`config.mk`:
```
export PLATFORM = asap7
export DESIGN_NAME = systolic_matrix_streamer_flat
export DESIGN_NICKNAME = d
export VERILOG_FILES = /design/src/rtl/systolic_matrix_streamer_if.sv /design/src/rtl/systolic_matrix_streamer.sv /design/src/flat_wrapper.sv
export SDC_FILE = /design/constraint.sdc
export NUM_CORES = 1
export LEC_CHECK = 0
export ABC_AREA = 1
export BUFFER_PORTS_ARGS = -buffer_cell BUFx2_ASAP7_75t_R
export CORE_MARGIN = 2.5
export CORE_UTILIZATION = 55
export CORNER = TC
export CTS_CLUSTER_SIZE = 24
export DETAILED_ROUTE_END_ITERATION = 8
export PLACE_DENSITY = 0.86
export SYNTH_ARGS = -nofsm -noshare
export SYNTH_HDL_FRONTEND = slang
export SYNTH_SLANG_ARGS = --single-unit
```
`constraint.sdc`:
```
# times in ps, capacitances in fF
create_clock -name clk -period 820 [get_ports clk]
set_input_delay 82 -clock clk [delete_from_list [all_inputs] [get_ports clk]]
set_output_delay 82 -clock clk [all_outputs]
set_load 0.5 [all_outputs]
```
`src/rtl/systolic_matrix_streamer_if.sv`:
```
// Stream and array-side bundle for systolic_matrix_streamer.
// Groups the A/B operand streams, the result stream and the array-facing
// operand/result buses.
//   slave  : the streamer (consumes A/B, drives flats/start, drives result stream)
//   master : the host fabric plus array model on the other side
interface systolic_matrix_streamer_if #(
  parameter int ARRAY_SIZE   = 2,
  parameter int DATA_WIDTH   = 16,
  parameter int WEIGHT_WIDTH = 8
);
  localparam int NELEM = ARRAY_SIZE * ARRAY_SIZE;

  // Operand stream A (row-major, S5.10)
  logic                          s_a_valid;
  logic                          s_a_ready;
  logic [DATA_WIDTH-1:0]         s_a_data;
  // Operand stream B (row-major, S1.6)
  logic                          s_b_valid;
  logic                          s_b_ready;
  logic [WEIGHT_WIDTH-1:0]       s_b_data;
  // Array-facing operand buses and control
  logic [DATA_WIDTH*NELEM-1:0]   matrix_a_flat;
  logic [WEIGHT_WIDTH*NELEM-1:0] matrix_b_flat;
  logic                          start;
  logic                          done;
  logic                          result_valid;
  logic [DATA_WIDTH*NELEM-1:0]   result_flat;
  // Result stream (row-major)
  logic                          m_valid;
  logic                          m_ready;
  logic [DATA_WIDTH-1:0]         m_data;
  logic                          m_last;

  modport slave (
    input  s_a_valid, s_a_data, s_b_valid, s_b_data,
    output s_a_ready, s_b_ready,
    output matrix_a_flat, matrix_b_flat, start,
    input  done, result_valid, result_flat,
    output m_valid, m_data, m_last,
    input  m_ready
  );

  modport master (
    output s_a_valid, s_a_data, s_b_valid, s_b_data,
    input  s_a_ready, s_b_ready,
    input  matrix_a_flat, matrix_b_flat, start,
    output done, result_valid, result_flat,
    input  m_valid, m_data, m_last,
    output m_ready
  );
endinterface

```
`src/rtl/systolic_matrix_streamer.sv`:
```
// Host-side sequencer for a systolic array.
// Collects N*N A elements and N*N B elements from two independent streams,
// packs them into the array operand buses, pulses start, waits (with a
// watchdog) for done, captures the result matrix and streams it out
// row-major with valid/ready.
// Ports:
//   clk, rst     : single clock, synchronous active-high reset
//   bus (slave)  : A/B input streams, array operand/result buses, result stream
//   busy         : high whenever the sequencer is not in LOAD
//   timeout_err  : sticky watchdog flag, cleared only by rst
module systolic_matrix_streamer #(
  parameter int ARRAY_SIZE     = 2,
  parameter int DATA_WIDTH     = 16,
  parameter int WEIGHT_WIDTH   = 8,
  parameter int TIMEOUT_CYCLES = 1024
) (
  input  logic                             clk,
  input  logic                             rst,
  systolic_matrix_streamer_if.slave        bus,
  output logic                             busy,
  output logic                             timeout_err
);

  localparam int NELEM = ARRAY_SIZE * ARRAY_SIZE;
  // Operand counters must be able to hold NELEM itself ("full").
  localparam int CNT_W = $clog2(NELEM + 1);
  // Result index only ever spans 0..NELEM-1.
  localparam int IDX_W = (NELEM > 1) ? $clog2(NELEM) : 1;
  localparam int WD_W  = (TIMEOUT_CYCLES > 1) ? $clog2(TIMEOUT_CYCLES) : 1;

  localparam logic [CNT_W-1:0] NELEM_C  = CNT_W'(NELEM);
  localparam logic [CNT_W-1:0] NELEM_M1 = CNT_W'(NELEM - 1);
  localparam logic [IDX_W-1:0] LAST_IDX = IDX_W'(NELEM - 1);
  localparam logic [WD_W-1:0]  WD_LAST  = WD_W'(TIMEOUT_CYCLES - 1);

  typedef enum logic [1:0] {
    ST_LOAD  = 2'd0,
    ST_START = 2'd1,
    ST_WAIT  = 2'd2,
    ST_DRAIN = 2'd3
  } state_t;

  state_t                  state_r;
  logic [CNT_W-1:0]        a_cnt_r;
  logic [CNT_W-1:0]        b_cnt_r;
  logic [IDX_W-1:0]        r_cnt_r;
  logic [WD_W-1:0]         wd_r;
  logic                    timeout_err_r;
  logic [DATA_WIDTH-1:0]   a_mem_r   [NELEM];
  logic [WEIGHT_WIDTH-1:0] b_mem_r   [NELEM];
  logic [DATA_WIDTH-1:0]   res_mem_r [NELEM];

  logic a_hs_s;
  logic b_hs_s;
  logic a_full_next_s;
  logic b_full_next_s;

  // Ready/valid decode is purely from registered state so there is no
  // combinational path from s_*_valid or m_ready to any output.
  assign bus.s_a_ready = (state_r == ST_LOAD) && (a_cnt_r < NELEM_C);
  assign bus.s_b_ready = (state_r == ST_LOAD) && (b_cnt_r < NELEM_C);
  assign bus.start     = (state_r == ST_START);
  assign bus.m_valid   = (state_r == ST_DRAIN);
  assign bus.m_last    = (state_r == ST_DRAIN) && (r_cnt_r == LAST_IDX);
  assign bus.m_data    = res_mem_r[r_cnt_r];
  assign busy          = (state_r != ST_LOAD);
  assign timeout_err   = timeout_err_r;

  assign a_hs_s = bus.s_a_valid & bus.s_a_ready;
  assign b_hs_s = bus.s_b_valid & bus.s_b_ready;

  // Look ahead one handshake so START follows the last operand immediately.
  assign a_full_next_s = (a_cnt_r == NELEM_C) || ((a_cnt_r == NELEM_M1) && a_hs_s);
  assign b_full_next_s = (b_cnt_r == NELEM_C) || ((b_cnt_r == NELEM_M1) && b_hs_s);

  // Element k of each operand memory occupies slice k of its flat bus.
  for (genvar gk = 0; gk < NELEM; gk++) begin : g_flat
    assign bus.matrix_a_flat[gk*DATA_WIDTH +: DATA_WIDTH]     = a_mem_r[gk];
    assign bus.matrix_b_flat[gk*WEIGHT_WIDTH +: WEIGHT_WIDTH] = b_mem_r[gk];
  end

  // Sequencer FSM with operand fill, watchdog, result capture and drain.
  always_ff @(posedge clk) begin
    if (rst) begin
      state_r       <= ST_LOAD;
      a_cnt_r       <= '0;
      b_cnt_r       <= '0;
      r_cnt_r       <= '0;
      wd_r          <= '0;
      timeout_err_r <= 1'b0;
      for (int k = 0; k < NELEM; k++) begin
        a_mem_r[k]   <= '0;
        b_mem_r[k]   <= '0;
        res_mem_r[k] <= '0;
      end
    end else begin
      case (state_r)
        ST_LOAD: begin
          if (a_hs_s) begin
            for (int k = 0; k < NELEM; k++) begin
              if (a_cnt_r == CNT_W'(k)) begin
                a_mem_r[k] <= bus.s_a_data;
              end
            end
            a_cnt_r <= a_cnt_r + CNT_W'(1);
          end
          if (b_hs_s) begin
            for (int k = 0; k < NELEM; k++) begin
              if (b_cnt_r == CNT_W'(k)) begin
                b_mem_r[k] <= bus.s_b_data;
              end
            end
            b_cnt_r <= b_cnt_r + CNT_W'(1);
          end
          if (a_full_next_s && b_full_next_s) begin
            state_r <= ST_START;
          end
        end
        ST_START: begin
          // done is deliberately ignored here; the array cannot have finished yet.
          wd_r    <= '0;
          state_r <= ST_WAIT;
        end
        ST_WAIT: begin
          // done takes priority over a watchdog expiry in the same cycle.
          if (bus.done) begin
            for (int k = 0; k < NELEM; k++) begin
              res_mem_r[k] <= bus.result_flat[k*DATA_WIDTH +: DATA_WIDTH];
            end
            r_cnt_r <= '0;
            state_r <= ST_DRAIN;
          end else if (wd_r == WD_LAST) begin
            timeout_err_r <= 1'b1;
            a_cnt_r       <= '0;
            b_cnt_r       <= '0;
            r_cnt_r       <= '0;
            state_r       <= ST_LOAD;
          end else begin
            wd_r <= wd_r + WD_W'(1);
          end
        end
        ST_DRAIN: begin
          // m_valid is constantly high in DRAIN, so m_ready alone marks a handshake.
          if (bus.m_ready) begin
            if (r_cnt_r == LAST_IDX) begin
              a_cnt_r <= '0;
              b_cnt_r <= '0;
              r_cnt_r <= '0;
              state_r <= ST_LOAD;
            end else begin
              r_cnt_r <= r_cnt_r + IDX_W'(1);
            end
          end
        end
        default: begin
          state_r <= ST_LOAD;
        end
      endcase
    end
  end

endmodule

```
`src/flat_wrapper.sv`:
```
// flat-port wrapper written by rule: the top's interface ports become plain ports
module systolic_matrix_streamer_flat 
#(
  parameter int ARRAY_SIZE     = 2,
  parameter int DATA_WIDTH     = 16,
  parameter int WEIGHT_WIDTH   = 8,
  parameter int TIMEOUT_CYCLES = 1024
)
  (clk, rst, busy, timeout_err, bus_s_a_valid, bus_s_a_data, bus_s_b_valid, bus_s_b_data, bus_s_a_ready, bus_s_b_ready, bus_matrix_a_flat, bus_matrix_b_flat, bus_start, bus_done, bus_result_valid, bus_result_flat, bus_m_valid, bus_m_data, bus_m_last, bus_m_ready);
  systolic_matrix_streamer_if #(.ARRAY_SIZE(ARRAY_SIZE), .DATA_WIDTH(DATA_WIDTH), .WEIGHT_WIDTH(WEIGHT_WIDTH)) bus_i ();
  input  logic clk;
  input  logic rst;
  output logic busy;
  output logic timeout_err;
  input wire logic [$bits(bus_i.s_a_valid)-1:0] bus_s_a_valid;
  input wire logic [$bits(bus_i.s_a_data)-1:0] bus_s_a_data;
  input wire logic [$bits(bus_i.s_b_valid)-1:0] bus_s_b_valid;
  input wire logic [$bits(bus_i.s_b_data)-1:0] bus_s_b_data;
  output wire logic [$bits(bus_i.s_a_ready)-1:0] bus_s_a_ready;
  output wire logic [$bits(bus_i.s_b_ready)-1:0] bus_s_b_ready;
  output wire logic [$bits(bus_i.matrix_a_flat)-1:0] bus_matrix_a_flat;
  output wire logic [$bits(bus_i.matrix_b_flat)-1:0] bus_matrix_b_flat;
  output wire logic [$bits(bus_i.start)-1:0] bus_start;
  input wire logic [$bits(bus_i.done)-1:0] bus_done;
  input wire logic [$bits(bus_i.result_valid)-1:0] bus_result_valid;
  input wire logic [$bits(bus_i.result_flat)-1:0] bus_result_flat;
  output wire logic [$bits(bus_i.m_valid)-1:0] bus_m_valid;
  output wire logic [$bits(bus_i.m_data)-1:0] bus_m_data;
  output wire logic [$bits(bus_i.m_last)-1:0] bus_m_last;
  input wire logic [$bits(bus_i.m_ready)-1:0] bus_m_ready;
  assign bus_i.s_a_valid = bus_s_a_valid;
  assign bus_i.s_a_data = bus_s_a_data;
  assign bus_i.s_b_valid = bus_s_b_valid;
  assign bus_i.s_b_data = bus_s_b_data;
  assign bus_s_a_ready = bus_i.s_a_ready;
  assign bus_s_b_ready = bus_i.s_b_ready;
  assign bus_matrix_a_flat = bus_i.matrix_a_flat;
  assign bus_matrix_b_flat = bus_i.matrix_b_flat;
  assign bus_start = bus_i.start;
  assign bus_i.done = bus_done;
  assign bus_i.result_valid = bus_result_valid;
  assign bus_i.result_flat = bus_result_flat;
  assign bus_m_valid = bus_i.m_valid;
  assign bus_m_data = bus_i.m_data;
  assign bus_m_last = bus_i.m_last;
  assign bus_i.m_ready = bus_m_ready;
  systolic_matrix_streamer #(.ARRAY_SIZE(ARRAY_SIZE), .DATA_WIDTH(DATA_WIDTH), .WEIGHT_WIDTH(WEIGHT_WIDTH), .TIMEOUT_CYCLES(TIMEOUT_CYCLES)) u_core (.clk(clk), .rst(rst), .bus(bus_i), .busy(busy), .timeout_err(timeout_err));
endmodule
```
==> out/summary.txt <==
=================================================================================
Worst-case hold path end point                                       u_core.res_mem_r[3][8]$_SDFFCE_PN0P_
Peak ir drop on the vdd network                                          1.639 mV
RSZ-0062 raised after global routing                                        false
Setup WS pre-CTS                                                         315.1 ps
Transition time at the pin with the least slew margin                    246.9 ps
DRC errors left                                                                 0
Number of clock sinks seen by CTS                                             183
CP Class                                                             register to primary output
HPWL after detailed placement                                            1.984 mm
Period utilization                                                         0.7261
First-pass iteration count of the detailed router                               4
FF+latch count, synth                                                         183
Most common cell in the netlist                                             INVx1
Global route overflow                                                           0
Cell Area, Synth                                                        111.4 um2
Total non-filler cell area in the finished layout                       132.9 um2
Fraction of synthesized cell area taken by the top area cell type          0.4789
Boundary Pins                                                                 214
Area of the die                                                         369.9 um2
FFs w/ async S/R, synth                                                         0
Min-delay src                                                        bus_result_flat[56]
Routability Congestion                                                     0.5288
Type of the worst min-delay path                                     input port to register
Source-to-sink clock delay at the later pin of the worst-skew pair          87 ps
Remaining antenna violation count                                               0
Die X                                                                    19.23 um
Overall global routing resource usage                                     0.08397
Predominant post-synthesis flop cell                                     DFFHQNx1
Layout net count                                                             1118
Fin. max-slew vios                                                              0
Core box area                                                           194.8 um2
Hold WS                                                                  11.97 ps
Count of synthesis-stage warnings from yosys                                    1
Worst path arrival time                                                    513 ps
Number of failing setup endpoints in the final timing report                    0
Starting density of the core                                               0.5720
Count of antenna diodes in the layout                                           0
Port buffer count                                                             212
Post-route setup TNS                                                         0 ps
Synth-to-Final Area Change                                                 19.29%
Critical path startpoint category                                        register
Slew HR                                                                    0.2283
Power density over cell area                                          5545 nW/um2
Setup slack of the most critical reg-to-reg path                           455 ps
Critical Path Sink Type                                              primary output
Outcome                                                              complete, no violations
Drt initial violations                                                        154
Cell depth of the worst flop-to-flop path                                       4
CP Data Required Time                                                      738 ps
Mean number of vias per cell                                                6.776
Post-layout min period                                                   595.4 ps
Area post-placement                                                     126.5 um2
Vias in the first global route                                               7120
Average size of a mapped cell                                          0.1344 um2
Number of cell rows                                                            51
Critical register-to-register path startpoint                        u_core.state_r[1]$_SDFFE_PP0P_
Post-cts gate resize count                                                      0
Clock tree from TritonCTS                                                    done
DRT Wirelength                                                           2.604 mm
Count of different cell masters after synthesis                                32
Crit path max fanout                                                           33
Number of nets in the synthesized netlist                                     924
Leading post-synthesis cells by cell area                            DFFHQNx1 (48%), AO22x1 (12%), INVx1 (8.4%), AO21x1 (5.9%), AO22x2 (3.9%)
Max frequency                                                           1.680 GHz
H-tree level count                                                              4
Routed wire per std cell                                                 2.288 um
Worst clock skew                                                         8.141 ps
Final hold viol count                                                           0
Global-route wire length before repair                                   3.907 mm
Buffer levels on the longest clock path                                         2
Number of post-CTS setup repair buffers                                         0
Largest net degree at the start of global routing                              65
Leakage Power                                                            119.2 nW
Clock Pin Slew Worst Setup and Hold Paths                                   20 ps
Max-Cap Viols                                                                   0
Terminus of the critical flop-to-flop path                           u_core.res_mem_r[1][1]$_SDFFCE_PN0P_
Ratio of cells with drive above 1 in the final layout                      0.3147
Most frequent cells after synthesis                                  INVx1 (214), DFFHQNx1 (183), AO22x1 (106)
Die Y-Extent                                                             19.23 um
Final setup margin                                                       224.6 ps
Number of buffers inserted during clock tree synthesis                         17
Total number of vias                                                         7711
Number of stages on the worst hold path                                         2
Synthesized instance count                                                    829
Sequential element share of the synthesized area                           0.4789
Library cell occupying the most area in the post-synthesis netlist       DFFHQNx1
Clock Tree Root                                                             BUFx4
Hold-fix buffers, CTS                                                           0
=================================================================================
final cells by class:
cell class,count,area (um2)
clock inverters,14,2.814
flip-flops and latches,183,53.36
inverters,224,10.10
clock buffers,18,3.572
multi-input cells,384,44.56
well taps,102,2.974
repair buffers,213,15.54
fillers,978,61.89
per-stage QoR:
| step | util | power, mW | cells |
|---|---|---|---|
| after floorplan | - | 0.4816 | 829 |
| after global placement | 0.6495 | 0.5239 | 1106 |
| after detailed placement | 0.6495 | 0.5266 | 1106 |
| after CTS | 0.6823 | 0.7406 | 1138 |
| after global routing | 0.6823 | 0.7576 | 1138 |
| final | 0.6823 | 0.7371 | 1138 |
report_power, final:
part / leakage, nW / internal [mW] / total (mW) / switching [mW]
sequential: 40.3 / 0.317 / 0.338 / 0.0213
clock: 7.80 / 0.105 / 0.223 / 0.118
combinational: 71.1 / 0.0780 / 0.176 / 0.0980
critical path, stage by stage, from the launching register on:
cell and delay [ps]:
DFFHQNx1 152, INVx1 155, AO21x1 54, AO21x1 26
NAND2x1 12, BUFx2 20
cells in the final DEF (no fill, tap or decap), types with 14 or more instances in the layout:
cell type,instances
AO21x1,75
AO22x1,106
AO22x2,30
AOI21x1,22
BUFx10,17
BUFx2,212
DFFHQNx1,183
INVx1,214
NAND2x1,32
NOR2x1,22
OAI21x1,14
OAI22x1,24
sequential cells by signal, indices dropped and copies added, names as in the netlist, named ones only:
name	cells
u_core.timeout_err	1
u_core.res_mem_r	64
u_core.b_mem_r	32
u_core.b_cnt_r	3
u_core.a_mem_r	64
u_core.wd_r	10
u_core.r_cnt_r	2
u_core.a_cnt_r	3
u_core.state_r	2
logic make-up (layout without fill, tap and decap cells):
group,count (synthesis),in the layout,synth area share
AOI/OAI and AO/OA,277,277,0.2975
xor gates and xnor gates,1,1,0.001439
buffers and inverters,262,469,0.1213
DFF,183,183,0.4789
and+or+nand+nor,106,106,0.1009
how the worst max path moves through the flow:
stage	slack (ps)	depth (start not counted)	endpoint	start
CTS	221	5	bus_m_data[14]	register
detailed placement	315	5	bus_m_data[13]	register
global route	198	5	bus_m_data[12]	register
finish	225	5	bus_m_data[14]	register
floorplan	548	6	bus_m_data[10]	register
global placement	319	5	bus_m_data[13]	register
metal layers:
layer / global-route usage / part of all wire / routed length [um]
M5: 0.04577 / 0.088 / 230
M2: 0.1661 / 0.34 / 880
M3: 0.1591 / 0.45 / 1180
M7: 0 / 0 / 0
M4: 0.04280 / 0.12 / 312
M6: 0 / 0 / 0
(Power assumes the default switching activity.)
